$ cat src/rtl/split_poly_even_odd_pkg.sv
// Shared constants for the even/odd polynomial splitter.
// Holds the default width, derived sizes and FSM state encodings.
package split_poly_even_odd_pkg;

    localparam int DAT_W_DEF = 144;
    localparam int HALF_W    = DAT_W_DEF / 2;
    localparam int CNT_W     = $clog2(HALF_W + 1);

    localparam logic [1:0] IDLE = 2'd0;
    localparam logic [1:0] BUSY = 2'd1;
    localparam logic [1:0] DONE = 2'd2;

endpackage

$ cat src/rtl/split_poly_even_odd_shift_unit.sv
// Two-bit-per-cycle shift register feeding the even/odd accumulators.
// Bit 0 of each vector is its most significant end.
module split_shift_unit
    import split_poly_even_odd_pkg::*;
#(
    parameter int DAT_W = DAT_W_DEF
) (
    input  logic             clk,
    input  logic             rst_b,
    input  logic             load,
    input  logic             shift,
    input  logic [0:DAT_W-1] data,
    output logic [0:DAT_W-1] first,
    output logic [0:DAT_W-1] second
);

    logic [0:DAT_W-1] sreg;

    always_ff @(posedge clk or negedge rst_b) begin
        if (!rst_b) begin
            sreg   <= '0;
            first  <= '0;
            second <= '0;
        end else if (load) begin
            sreg   <= data;
            first  <= '0;
            second <= '0;
        end else if (shift) begin
            // Index 0 is the top: shifting left moves bits toward index 0.
            sreg   <= {sreg[2:DAT_W-1], 2'b00};
            first  <= {first[1:DAT_W-1], sreg[1]};
            second <= {second[1:DAT_W-1], sreg[0]};
        end
    end

endmodule

$ cat src/rtl/split_poly_even_odd.sv
// Splits P into P0/P1 with P = P0^2 + x*P1^2, two bits per clock.
// Define SPLIT_DONE_EN to add a one-cycle done pulse output.
module split_poly_even_odd
    import split_poly_even_odd_pkg::*;
#(
    parameter int DAT_W = DAT_W_DEF
) (
    input  logic             clk,
    input  logic             rst_b,
    input  logic             start,
    input  logic [0:DAT_W-1] poly_in,
`ifdef SPLIT_DONE_EN
    output logic             done,
`endif
    output logic [0:DAT_W-1] first_fragment_out,
    output logic [0:DAT_W-1] second_fragment_out
);

    localparam int HW = DAT_W / 2;
    localparam int CW = $clog2(HW + 1);
    localparam logic [CW-1:0] LAST = CW'(HW - 1);

    logic [1:0]    state;
    logic [CW-1:0] cnt;
    logic          load;
    logic          shift;

    assign load  = start && (state != BUSY);
    assign shift = (state == BUSY);

    always_ff @(posedge clk or negedge rst_b) begin
        if (!rst_b) begin
            state <= IDLE;
            cnt   <= '0;
        end else begin
            unique case (state)
                IDLE, DONE: begin
                    if (start) begin
                        state <= BUSY;
                        cnt   <= '0;
                    end
                end
                BUSY: begin
                    cnt <= cnt + 1'b1;
                    if (cnt == LAST) state <= DONE;
                end
                default: state <= IDLE;
            endcase
        end
    end

`ifdef SPLIT_DONE_EN
    always_ff @(posedge clk or negedge rst_b) begin
        if (!rst_b) done <= 1'b0;
        else        done <= shift && (cnt == LAST);
    end
`endif

    split_shift_unit #(.DAT_W(DAT_W)) u_shift (
        .clk    (clk),
        .rst_b  (rst_b),
        .load   (load),
        .shift  (shift),
        .data   (poly_in),
        .first  (first_fragment_out),
        .second (second_fragment_out)
    );

endmodule

$ cat config.mk
export PLATFORM = asap7
export DESIGN_NAME = split_poly_even_odd
export DESIGN_NICKNAME = d
export VERILOG_FILES = /design/src/rtl/split_poly_even_odd_pkg.sv /design/src/rtl/split_poly_even_odd_shift_unit.sv /design/src/rtl/split_poly_even_odd.sv
export SDC_FILE = /design/constraint.sdc
export NUM_CORES = 1
export LEC_CHECK = 0
export ABC_AREA = 1
export BUFFER_PORTS_ARGS = -buffer_cell BUFx2_ASAP7_75t_R
export CAP_MARGIN = 20
export CELL_PAD_IN_SITES_DETAIL_PLACEMENT = 2
export CELL_PAD_IN_SITES_GLOBAL_PLACEMENT = 2
export CORE_MARGIN = 1.2
export CORE_UTILIZATION = 38
export CORNER = BC
export CTS_CLUSTER_DIAMETER = 40
export CTS_CLUSTER_SIZE = 10
export DETAILED_ROUTE_END_ITERATION = 10
export GPL_TIMING_DRIVEN = 1
export PLACE_DENSITY = 0.84
export SYNTH_ARGS = -nofsm -noshare
export SYNTH_HDL_FRONTEND = slang
export SYNTH_SLANG_ARGS = --single-unit
export TNS_END_PERCENT = 1
$ cat constraint.sdc
# times in ps, capacitances in fF
create_clock -name clk -period 200 [get_ports clk]
set_clock_uncertainty 10 [all_clocks]
set_input_delay 40 -clock clk [delete_from_list [all_inputs] [get_ports clk]]
set_output_delay 40 -clock clk [all_outputs]
set_load 1 [all_outputs]
$ cat asap7_excerpts/config.mk
# Excerpt of asap7/config.mk
# A value set with ?= is a default, which the design's own settings replace.
export DONT_USE_CELLS          = *x1p*_ASAP7* *xp*_ASAP7*
export DONT_USE_CELLS          += SDF* ICG*
export IO_PLACER_H             ?= M4
export IO_PLACER_V             ?= M5
export PLACE_DENSITY ?= 0.60
export MIN_ROUTING_LAYER       ?= M2
export MIN_CLK_ROUTING_LAYER   ?= M4
export MAX_ROUTING_LAYER       ?= M7
$ cat asap7_excerpts/tech.lef
# Excerpt of asap7/lef/asap7_tech_1x_201209.lef
LAYER M1
  TYPE ROUTING ;
  DIRECTION VERTICAL ;
  PITCH 0.036 ;
  WIDTH 0.018 ;
END M1
LAYER M2
  TYPE ROUTING ;
  DIRECTION HORIZONTAL ;
  WIDTH 0.018 ;
  PITCH 0.045 0.036 ;
END M2
LAYER M3
  TYPE ROUTING ;
  DIRECTION VERTICAL ;
  PITCH 0.036 ;
  WIDTH 0.018 ;
END M3
LAYER M4
  TYPE ROUTING ;
  DIRECTION HORIZONTAL ;
  PITCH 0.048 ;
  WIDTH 0.024 ;
END M4
LAYER M5
  TYPE ROUTING ;
  DIRECTION VERTICAL ;
  PITCH 0.048 ;
  WIDTH 0.024 ;
END M5
LAYER M6
  TYPE ROUTING ;
  DIRECTION HORIZONTAL ;
  PITCH 0.064 ;
  WIDTH 0.032 ;
END M6
LAYER M7
  TYPE ROUTING ;
  DIRECTION VERTICAL ;
  PITCH 0.064 ;
  WIDTH 0.032 ;
  TYPE ROUTING ;
  DIRECTION VERTICAL ;
END M7
# Excerpt of asap7/lef/asap7sc7p5t_28_R_1x_220121a.lef
SITE asap7sc7p5t
  CLASS CORE ;
  SIZE 0.054 BY 0.270 ;
END asap7sc7p5t
$ cat asap7_excerpts/setRC.tcl
# Excerpt of asap7/setRC.tcl
# Resistance in kohm and capacitance in fF, per um of wire. Final timing uses extracted values instead.
set_layer_rc -layer M2 -resistance 4.62311E-02 -capacitance 1.84542E-01
set_layer_rc -layer M3 -resistance 3.63251E-02 -capacitance 1.53955E-01
set_layer_rc -layer M4 -resistance 2.03083E-02 -capacitance 1.89434E-01
set_layer_rc -layer M5 -resistance 1.93005E-02 -capacitance 1.71593E-01
set_layer_rc -layer M6 -resistance 1.18619E-02 -capacitance 1.76146E-01
set_layer_rc -layer M7 -resistance 1.25311E-02 -capacitance 1.47030E-01
set_wire_rc -signal -resistance 3.23151E-02 -capacitance 1.73323E-01
set_wire_rc -clock -resistance 5.13971E-02 -capacitance 1.44549E-01
$ cat asap7_excerpts/cells.lib
/* Excerpt of the cell library that the flow read, with its values unchanged. It holds, for a
   selection of cell families, the type with the most instances after synthesis of run 1. Some cells
   of the worst setup path after layout of run 1 are included. Delay tables are given for some arcs
   of that path. Where several tables fit an arc's edges, the slowest sets its delay; tables that
   set no delay on this path are left out. Units and nominal conditions, the same in each file, are
   given once. Other cells, attributes and tables are omitted. */
/* asap7/lib/NLDM/asap7sc7p5t_AO_RVT_FF_nldm_211120.lib.gz */
library (asap7sc7p5t_AO_RVT_FF_nldm_211120) {
  delay_model : table_lookup;
  capacitive_load_unit (1,ff);
  leakage_power_unit : "1pW";
  time_unit : "1ps";
  voltage_unit : "1V";
  input_threshold_pct_fall : 50;
  input_threshold_pct_rise : 50;
  nom_temperature : 0;
  nom_voltage : 0.77;
  output_threshold_pct_fall : 50;
  output_threshold_pct_rise : 50;
  slew_lower_threshold_pct_fall : 10;
  slew_lower_threshold_pct_rise : 10;
  slew_upper_threshold_pct_fall : 90;
  slew_upper_threshold_pct_rise : 90;
  operating_conditions (PVT_0P77V_0C) {
    process : 1;
    temperature : 0;
    voltage : 0.77;
  }
  lu_table_template (delay_template_7x7_x1) {
    variable_1 : input_net_transition;
    variable_2 : total_output_net_capacitance;
  }
  cell (AO22x1_ASAP7_75t_R) {
    area : 0.13122;
    leakage_power () {
      value : 71.8776;
    }
    pin (Y) {
      direction : output;
      function : "(A1 * A2) + (B1 * B2)";
      timing () {
        related_pin : "B1";
        timing_sense : positive_unate;
        timing_type : combinational;
        when : "(!A1 * A2 * B2)";
        cell_fall (delay_template_7x7_x1) {
          index_1 ("5, 10, 20, 40, 80, 160, 320");
          index_2 ("0.72, 1.44, 2.88, 5.76, 11.52, 23.04, 46.08");
          values ( \
            "17.9028, 20.2715, 24.2617, 31.3879, 44.9181, 71.6076, 124.848", \
            "19.3033, 21.6672, 25.6709, 32.7941, 46.324, 73.0184, 126.269", \
            "22.463, 24.8038, 28.7521, 35.8788, 49.4147, 76.1011, 129.35", \
            "27.6652, 30.0832, 34.1575, 41.3251, 54.7311, 81.4161, 134.656", \
            "34.9541, 37.4638, 41.6523, 48.8804, 62.475, 89.286, 142.565", \
            "45.3248, 48.0885, 52.4411, 59.8622, 73.4862, 100.277, 153.65", \
            "60.9065, 64.1218, 68.9325, 76.4782, 90.3115, 116.981, 170.229" \
          );
        }
      }
    }
    pin (A1) {
      direction : input;
      capacitance : 0.415121;
      rise_capacitance : 0.415121;
      fall_capacitance : 0.414887;
    }
    pin (A2) {
      direction : input;
      capacitance : 0.451093;
      rise_capacitance : 0.445555;
      fall_capacitance : 0.451093;
    }
    pin (B1) {
      direction : input;
      capacitance : 0.439486;
      rise_capacitance : 0.439486;
      fall_capacitance : 0.434294;
    }
    pin (B2) {
      direction : input;
      capacitance : 0.466129;
      rise_capacitance : 0.466129;
      fall_capacitance : 0.465552;
    }
  }
}
/* asap7/lib/NLDM/asap7sc7p5t_INVBUF_RVT_FF_nldm_220122.lib.gz */
library (asap7sc7p5t_INVBUF_RVT_FF_nldm_211120) {
  lu_table_template (delay_template_7x7_x1) {
    variable_1 : input_net_transition;
    variable_2 : total_output_net_capacitance;
  }
  cell (BUFx10_ASAP7_75t_R) {
    area : 0.20412;
    pin (Y) {
      direction : output;
      function : "A";
      timing () {
        related_pin : "A";
        timing_sense : positive_unate;
        timing_type : combinational;
        cell_fall (delay_template_7x7_x1) {
          index_1 ("5, 10, 20, 40, 80, 160, 320");
          index_2 ("5.76, 11.52, 23.04, 46.08, 92.16, 184.32, 368.64");
          values ( \
            "15.8289, 17.9918, 21.5712, 27.7819, 39.3631, 62.0046, 107.095", \
            "17.4576, 19.6198, 23.202, 29.4263, 41.002, 63.6441, 108.74", \
            "20.8897, 23.0289, 26.5795, 32.8028, 44.3868, 66.9552, 112.048", \
            "26.5554, 28.781, 32.426, 38.7152, 50.2992, 72.9324, 118.001", \
            "34.4097, 36.8139, 40.6709, 47.1225, 58.8231, 81.4444, 126.449", \
            "45.3563, 47.9265, 52.1035, 58.8488, 70.7194, 93.3192, 138.369", \
            "60.7827, 63.7239, 68.4157, 75.7286, 87.9632, 110.57, 155.526" \
          );
        }
      }
    }
    pin (A) {
      direction : input;
      capacitance : 1.3354;
      rise_capacitance : 1.33381;
      fall_capacitance : 1.3354;
    }
  }
  cell (INVx1_ASAP7_75t_R) {
    area : 0.04374;
    leakage_power () {
      value : 32.6162;
    }
    pin (Y) {
      direction : output;
      function : "!A";
    }
    pin (A) {
      direction : input;
      capacitance : 0.683716;
      rise_capacitance : 0.683678;
      fall_capacitance : 0.683716;
    }
  }
}
/* asap7/lib/NLDM/asap7sc7p5t_SEQ_RVT_FF_nldm_220123.lib */
library (asap7sc7p5t_SEQ_RVT_FF_nldm_220123) {
  cell (DFFASRHQNx1_ASAP7_75t_R) {
    area : 0.37908;
    leakage_power () {
      value : 190.671;
    }
    pin (QN) {
      direction : output;
      function : "IQN";
    }
    pin (CLK) {
      direction : input;
      capacitance : 0.503152;
      rise_capacitance : 0.503152;
      fall_capacitance : 0.502958;
    }
    pin (D) {
      direction : input;
      capacitance : 0.623429;
      rise_capacitance : 0.623429;
      fall_capacitance : 0.620511;
    }
    pin (RESETN) {
      direction : input;
      capacitance : 0.802909;
      rise_capacitance : 0.802909;
      fall_capacitance : 0.800303;
    }
    pin (SETN) {
      direction : input;
      capacitance : 1.16446;
      rise_capacitance : 1.16211;
      fall_capacitance : 1.16446;
    }
    ff (IQN,IQNN) {
      clear : "!SETN";
      clocked_on : "CLK";
      next_state : "!D";
      preset : "!RESETN";
    }
  }
}
# Use of the excerpt's cells after synthesis of run 1

Cells by type:

| cell type                     | count | area of all instances (um^2) |
|---|---|---|
| INVx1                         | 581   | 25.413 |
| DFFASRHQNx1                   | 441   | 167.174 |
| AO22x1                        | 288   | 37.791 |
| types not in the excerpt (17) | 584   | 58.699 |
| all cells                     | 1894  | 289.078 |

# Cell delays on the worst setup path of the routed design of run 1

With extracted wires. A load is pins plus wire; the timer also models wire resistance, so a delay can differ from the table's value at that load.

Path kind: register to register
Clock arrival at the launching flip-flop: 74.3 ps

Arc by arc:

| cell type   | pins      | edge in and out | input wire delay (ps) | slew at the input (ps) | fanout | load (fF) | arc delay (ps) |
|---|---|---|---|---|---|---|---|
| DFFASRHQNx1 | CLK -> QN | rise -> fall    | 0.0                   | 9.6                    | 2      | 3.58      | 50.1 |
| INVx2       | A -> Y    | fall -> rise    | 1.1                   | 31.9                   | 1      | 2.50      | 12.4 |
| NAND2x2     | A -> Y    | rise -> fall    | 0.3                   | 15.3                   | 2      | 3.96      | 9.9 |
| BUFx3       | A -> Y    | fall -> fall    | 0.4                   | 17.8                   | 1      | 2.25      | 17.0 |
| NAND2x2     | A -> Y    | fall -> rise    | 0.2                   | 7.5                    | 4      | 9.87      | 19.1 |
| INVx4       | A -> Y    | rise -> fall    | 2.4                   | 38.9                   | 5      | 10.82     | 16.6 |
| BUFx10      | A -> Y    | fall -> fall    | 0.6                   | 25.0                   | 63     | 40.41     | 24.7 |
| AO22x1      | B1 -> Y   | fall -> fall    | 25.7                  | 83.1                   | 1      | 1.10      | 36.6 |

Data arrival time: 291.6 ps
Required time: 256.4 ps
Path slack: -35.2 ps

==> qor.csv, run 1 <==
metric,value,unit
Via density,7.39,
filler cell count,5114,
RSZ-0062 raised after global routing,yes,
fin crit share,118,%
Die Height,30.0,um
failing checks,"hold timing, setup timing",
DR DRC count,0,
worst path bufs/invs,4,
DRT iter0 DRCs,524,
"most used cell, CP",NAND2x2,
number of global-route vias before repair,24100,
# setup viols final,455,
sequential-to-total area share from yosys stat,57.8,%
fin crit period,235,ps
startpoint types,flip-flop,
Max Slew Vio Count,0,
final net count,3551,
Yosys Warn Count,1,
final setup margin,-35.2,ps
PortBufs,434,
fmax,4250,MHz
"Top FF cell, synth",DFFASRHQNx1,
Initial Util,38.6,%
Max-slew headroom,58.5,%
PD cells,33000,nW/um^2
hold_ws,-2.32,ps
CP cell instances,INVx2 > NAND2x2 > BUFx3 > NAND2x2 > INVx4 > BUFx10 > AO22x1,
critical path class,flip-flop to flip-flop,
endpoints failing hold,1,
die width,30.0,um
Routed Antenna Nets,0,
outcome,"finished, violations left",
worst vdd ir,15.7,mV
CTS tree,built,
Die Area,899,um^2
Worst path max stage delay,50,ps
overall power,14.0,mW
clock sinks,441,
Syn Area/Cell,0.153,um^2
ys async rst share,100,%
worst hold start,poly_in[130],
Core ar.,750,um^2
Critical Path End Type,flip-flop,
crit path max fanout,63,
Site Rows,101,
Pleak,205,nW
drt wl/cell,3.70,um
final wirelength,13500,um
hold path cells,6,
largest net degree at the start of global routing,67,
CTS Buffer Depth,3,
clock slew at reported path FFs,10,ps
overall global routing resource usage,15.4,%
Critical R2R Launch,state[0],
hold crit path type,input pin to flip-flop,
Synth Cell Area,289,um^2
htree depth,2,
cell count after synthesis,1894,
R2R depth,7,
RePlAce Congestion,0.545,
total grt overflow,0,
Worst Hold End,u_shift.sreg[130],
n_diodes,0,
measured slew at the worst slew-check pin,133,ps
routed wl M3,6840,um
Worst EP required,256,ps
DP HPWL,5650,um
flip-flop and latch count after synthesis,441,
fraction of layout instances using a drive strength above 1,40.8,%
Top Ports,435,
first-pass GRT wire length,16800,um
wl on M2,4170,um
reg2reg end,u_shift.first[7],
Worst R2R Setup Slack,-35,ps
Critical Path Slowest Stage Cell,DFFASRHQNx1,
Synth cell types,20,
P&R area growth vs syn,46.5,%
Skew-Pair Late Insertion Delay,81,ps
Placement Setup Slack,3.37,ps
detailed-route via count,27000,
max-cap violation count,0,
Root Buffer Master,BUFx8,
CP arrival,292,ps
M4 wire length,1820,um
1st-pass router iterations,4,
critical path's top delay family,buffers and inverters,
CTS Buf Count,50,
[worst min-delay path, delay by kind of cell]
| kind | cells | cell delay, ps |
|---|---|---|
| compound gates | 1 | 6 |
| buf+inv | 5 | 53 |
[final cells by class]
cell class              instances  area [um^2]  share of cell area (%)
clock buffers                  51         15.4                    3.63
clock inverters                 4        0.991                   0.234
inverters                     584         27.8                    6.57
multi-input cells             757         89.9                    21.2
flip-flops and latches        441          167                    39.5
well taps                     253         7.38                    1.74
tie cells                     441         19.3                    4.55
repair buffers               1128         95.5                    22.5
repair inverters                1       0.0875                  0.0207
[logic make-up after synthesis]
| group | Yosys count | share of synthesized area, % |
|---|---|---|
| buf+inv | 695 | 11.8 |
| compound gates | 585 | 25.1 |
| flops | 441 | 57.8 |
| simple gates | 172 | 5.30 |
| other cells | 1 | 0.0151 |
[cell usage in the layout (no fill, tap or decap), types with 2 or more instances in the layout]
cell type / synthesis / routed
NAND2x1: 7 / 7
NOR2x1: 156 / 124
INVx1: 581 / 434
BUFx8: 0 / 6
TIEHIx1: 1 / 441
BUFx16f: 0 / 48
BUFx24: 0 / 3
BUFx12f: 0 / 22
NAND2x2: 2 / 2
INVx4: 0 / 2
AO22x1: 288 / 270
OAI21x1: 145 / 145
BUFx3: 26 / 253
INVx2: 3 / 148
NOR2x2: 0 / 32
BUFx6f: 0 / 44
AND2x2: 2 / 2
OAI22x1: 3 / 3
DFFASRHQNx1: 441 / 441
AOI21x1: 147 / 147
BUFx2: 85 / 800
INVx8: 0 / 2
AO22x2: 0 / 18
BUFx4f: 0 / 2
AND3x1: 2 / 2
[per-stage QoR]
stage	cells	TNS, ps	utilization, %	cell area (um^2)
floorplan	2334	0	-	308
global placement	2978	0	46.5	348
detailed placement	2978	0	46.5	348
finish	3660	-7495	56.5	424
global route	3660	-7661	56.5	424
CTS	3614	-51.9	54.5	408
[what timing repair did]
action / 4_1_cts / 5_1_grt
pin swaps: 0 / 33
endpoints found under the hold margin: 185 / 7
gates cloned: 0 / 14
hold buffers: 579 / 7
endpoints found under the setup margin: 67 / 579
setup buffers: 2 / 41
gates resized for setup: 88 / 401
[flip-flops by register name, summed over array words and instances (netlist names)]
signal	flops
u_shift.second	144
u_shift.first	144
u_shift.sreg	144
cnt	7
state	2
[synthesized netlist by cell type (2+ instances only)]
master	instances	share of area, %
AND2x2	2	0.061
AND3x1	2	0.061
AO22x1	288	13
AOI21x1	147	5.9
BUFx2	85	2.1
BUFx3	26	0.79
DFFASRHQNx1	441	58
INVx1	581	8.8
INVx2	3	0.061
NAND2x1	7	0.21
NAND2x2	2	0.10
NOR2x1	156	4.7
OAI21x1	145	5.9
OAI22x1	3	0.15
[report_power, final]
group / leakage (nW) / internal [mW] / total (mW) / switching (mW)
clock: 16.0 / 2.21 / 3.70 / 1.49
sequential: 45.9 / 3.49 / 4.22 / 0.735
combinational: 143 / 2.40 / 6.03 / 3.63
[per-layer routing]
layer | vias to the layer above | global-route usage, % | share of wire, %
M1 | 8448 | - | -
M2 | 15400 | 32.6 | 31
M3 | 2695 | 32.7 | 51
M4 | 497 | 5.51 | 13
M5 | 18 | 4.60 | 4.9
M6 | 6 | 0 | 0.096
M7 | - | 0 | 0.059
[how the worst max path moves through the flow]
stage	from	to	cells past startpoint
after CTS	u_shift.second[143]	second_fragment_out[143]	2
after floorplan	state[1]	u_shift.sreg[19]	7
after global placement	start	u_shift.first[61]	6
final	state[0]	u_shift.first[7]	7
after detailed placement	start	u_shift.first[96]	6
after global routing	state[0]	u_shift.first[73]	8
Note: power is estimated with default switching activity, not from simulation.
==> run 2: changes to the inputs <==
--- a/config.mk
+++ b/config.mk
@@ -10,7 +10,7 @@
 export CAP_MARGIN = 20
 export CELL_PAD_IN_SITES_DETAIL_PLACEMENT = 2
 export CELL_PAD_IN_SITES_GLOBAL_PLACEMENT = 2
-export CORE_MARGIN = 1.2
+export CORE_MARGIN = 2
 export CORE_UTILIZATION = 38
 export CORNER = BC
 export CTS_CLUSTER_DIAMETER = 40
==> run 2 against run 1 <==
Effect of this change: core utilization down 1.2 points; cell area decreased by 2.1%; critical path type unchanged; routed wire length decreased by 2.6%; non-clock buffer count fell by 45; cell count is 1.2% lower; critical endpoint is now u_shift.sreg[61]; global-route usage down 1.1 points; the flow finishes with violations (setup timing); flip-flop and latch count stayed put; via count shrank 2.2%; sequential power fell by 0.9%; clock power about the same; critical path depth stayed put; combinational power is 8.8% lower.
==> qor.csv, run 2 (synthesis results as in run 1) <==
metric,value,unit,change
clock sinks,441,,unchanged
fraction of layout instances using a drive strength above 1,39.1,%,was 40.8%
CTS Buf Count,50,,unchanged
routed wl M3,6660,um,was 6840 um
DR DRC count,0,,unchanged
Skew-Pair Late Insertion Delay,78,ps,was 81 ps
Top Ports,435,,unchanged
number of global-route vias before repair,24200,,"was 24,100"
Critical Path End Type,flip-flop,,unchanged
crit path max fanout,23,,was 63
Non-Filler Instances,3617,,"was 3,660"
fin crit period,212,ps,was 235 ps
n_diodes,0,,unchanged
failing checks,setup timing,,"was hold timing, setup timing"
Site Rows,101,,unchanged
max-cap violation count,0,,unchanged
htree depth,2,,unchanged
Critical R2R Launch,state[1],,was state[0]
PD cells,32300,nW/um^2,"was 33,000 nW/um^2"
Routed Antenna Nets,0,,unchanged
critical path class,flip-flop to flip-flop,,unchanged
Worst R2R Setup Slack,-12,ps,was -35 ps
filler cell count,5168,,"was 5,114"
final wirelength,13200,um,"was 13,500 um"
fin crit share,106,%,was 118%
Max Slew Vio Count,0,,unchanged
final setup margin,-12.5,ps,was -35.2 ps
Initial Util,38.6,%,unchanged
overall global routing resource usage,14.3,%,was 15.4%
measured slew at the worst slew-check pin,104,ps,was 133 ps
endpoints failing hold,0,,was 1
detailed-route via count,26400,,"was 27,000"
Max-slew headroom,67.5,%,was 58.5%
CTS tree,built,,unchanged
Worst EP required,252,ps,was 256 ps
final instance area,415,um^2,was 424 um^2
RSZ-0062 raised after global routing,yes,,unchanged
clock slew at reported path FFs,10,ps,about the same
"commonest cells after routing, fill and taps aside","BUFx2, DFFASRHQNx1, TIEHIx1, INVx1, AO22x1",,unchanged
total grt overflow,0,,unchanged
placed cells,2973,,"was 2,978"
P&R area growth vs syn,43.4,%,was 46.5%
fin util,55.3,%,was 56.5%
first-pass GRT wire length,17200,um,"was 16,800 um"
R2R depth,7,,unchanged
1st-pass router iterations,4,,unchanged
wl on M2,3960,um,was 4170 um
final net count,3508,,"was 3,551"
hold path cells,6,,unchanged
Post-DP Area,347,um^2,was 348 um^2
drt wl/cell,3.64,um,was 3.70 um
Die Height,31.6,um,was 30.0 um
startpoint types,flip-flop,,unchanged
Core ar.,750,um^2,unchanged
PortBufs,434,,unchanged
worst vdd ir,18.2,mV,was 15.7 mV
outcome,"finished, violations left",,unchanged
Via density,7.31,,was 7.39
Die Area,997,um^2,was 899 um^2
"commonest non-fill, non-tap cell in the layout",BUFx2,,unchanged
M4 wire length,1780,um,was 1820 um
Largest regs,"u_shift.first: 144 flops, u_shift.second: 144 flops, u_shift.sreg: 144 flops",,unchanged
crit path launch,state[1],,was state[0]
largest net degree at the start of global routing,67,,unchanged
hold_ws,4.54,ps,was -2.32 ps
RePlAce Congestion,0.549,,was 0.545
Critical path destination,u_shift.sreg[61],,was u_shift.first[7]
DP HPWL,6130,um,was 5650 um
Pleak,194,nW,was 205 nW
CP arrival,264,ps,was 292 ps
DRT iter0 DRCs,550,,was 524
reg2reg end,u_shift.sreg[61],,was u_shift.first[7]
fmax,4710,MHz,was 4250 MHz
CTS Buffer Depth,3,,unchanged
Root Buffer Master,BUFx8,,unchanged
hold crit path type,input pin to flip-flop,,unchanged
# setup viols final,206,,was 455
die width,31.6,um,was 30.0 um
run 2: cell count changes in the layout (fill, tap and decap cells not counted), sizes merged:
cell  before   now
BUF     1179  1134
INV      587   589
run 2: report_power, final:
part           internal, mW  total [mW]  switching, mW
clock network          2.21        3.70           1.48
registers              3.49        4.18          0.695
logic                  2.04        5.50           3.46
total                  7.74        13.4           5.64
run 2: worst max-delay path, stage by stage (launching register included):
cell and delay [ps]:
DFFASRHQNx1 52, INVx2 16, NOR2x2 13, NOR2x2 14
INVx4 13, BUFx10 24, OAI21x1 15, BUFx2 18
run 2: per-layer routing:
| metal | vias up | part of all wire [%] | GRT usage (%) |
|---|---|---|---|
| M1 | 8362 | - | - |
| M2 | 15000 | 30 | 28.4 |
| M4 | 496 | 13 | 6.32 |
| M6 | 2 | 0.030 | 0 |
| M7 | - | 0.038 | 0.0779 |
| M5 | 6 | 5.9 | 4.67 |
| M3 | 2541 | 50 | 30.5 |
run 2: cell type report:
cell class / instances / area [um^2] / share of cell area (%)
Sequential cell: 441 / 167 / 40.3
Timing Repair inverter: 3 / 0.262 / 0.0633
Clock buffer: 51 / 15.4 / 3.71
Tie cell: 441 / 19.3 / 4.65
Timing Repair Buffer: 1083 / 87.8 / 21.2
Tap cell: 253 / 7.38 / 1.78
Inverter: 584 / 28.0 / 6.75
Multi-Input combinational cell: 757 / 88.3 / 21.3
Clock inverter: 4 / 0.991 / 0.239
run 2: timing repair:
item	4_1_cts	5_1_grt
hold buffers	575	0
setup buffers	2	6
endpoints found under the hold margin	546	0
gates resized for setup	143	273
endpoints found under the setup margin	104	602
pin swaps	0	3
gates cloned	0	6
run 2: how the worst min path moves through the flow:
stage | start | to | slack, ps
floorplan | rst_b | cnt[0] | 13
global placement | u_shift.second[143] | u_shift.second[143] | 29
detailed placement | u_shift.first[143] | u_shift.first[143] | 29
CTS | poly_in[22] | u_shift.sreg[22] | 0.03
global route | poly_in[22] | u_shift.sreg[22] | 2
finish | poly_in[22] | u_shift.sreg[22] | 5
run 2: through the flow:
step | power [mW] | worst slack, ps | setup TNS (ps)
global placement | 8.23 | 9.67 | 0
CTS | 12.4 | -5.03 | -36.9
global route | 13.6 | -12.8 | -1136
detailed placement | 8.35 | 6.97 | 0
finish | 13.4 | -12.5 | -749
floorplan | 7.40 | 17.9 | 0
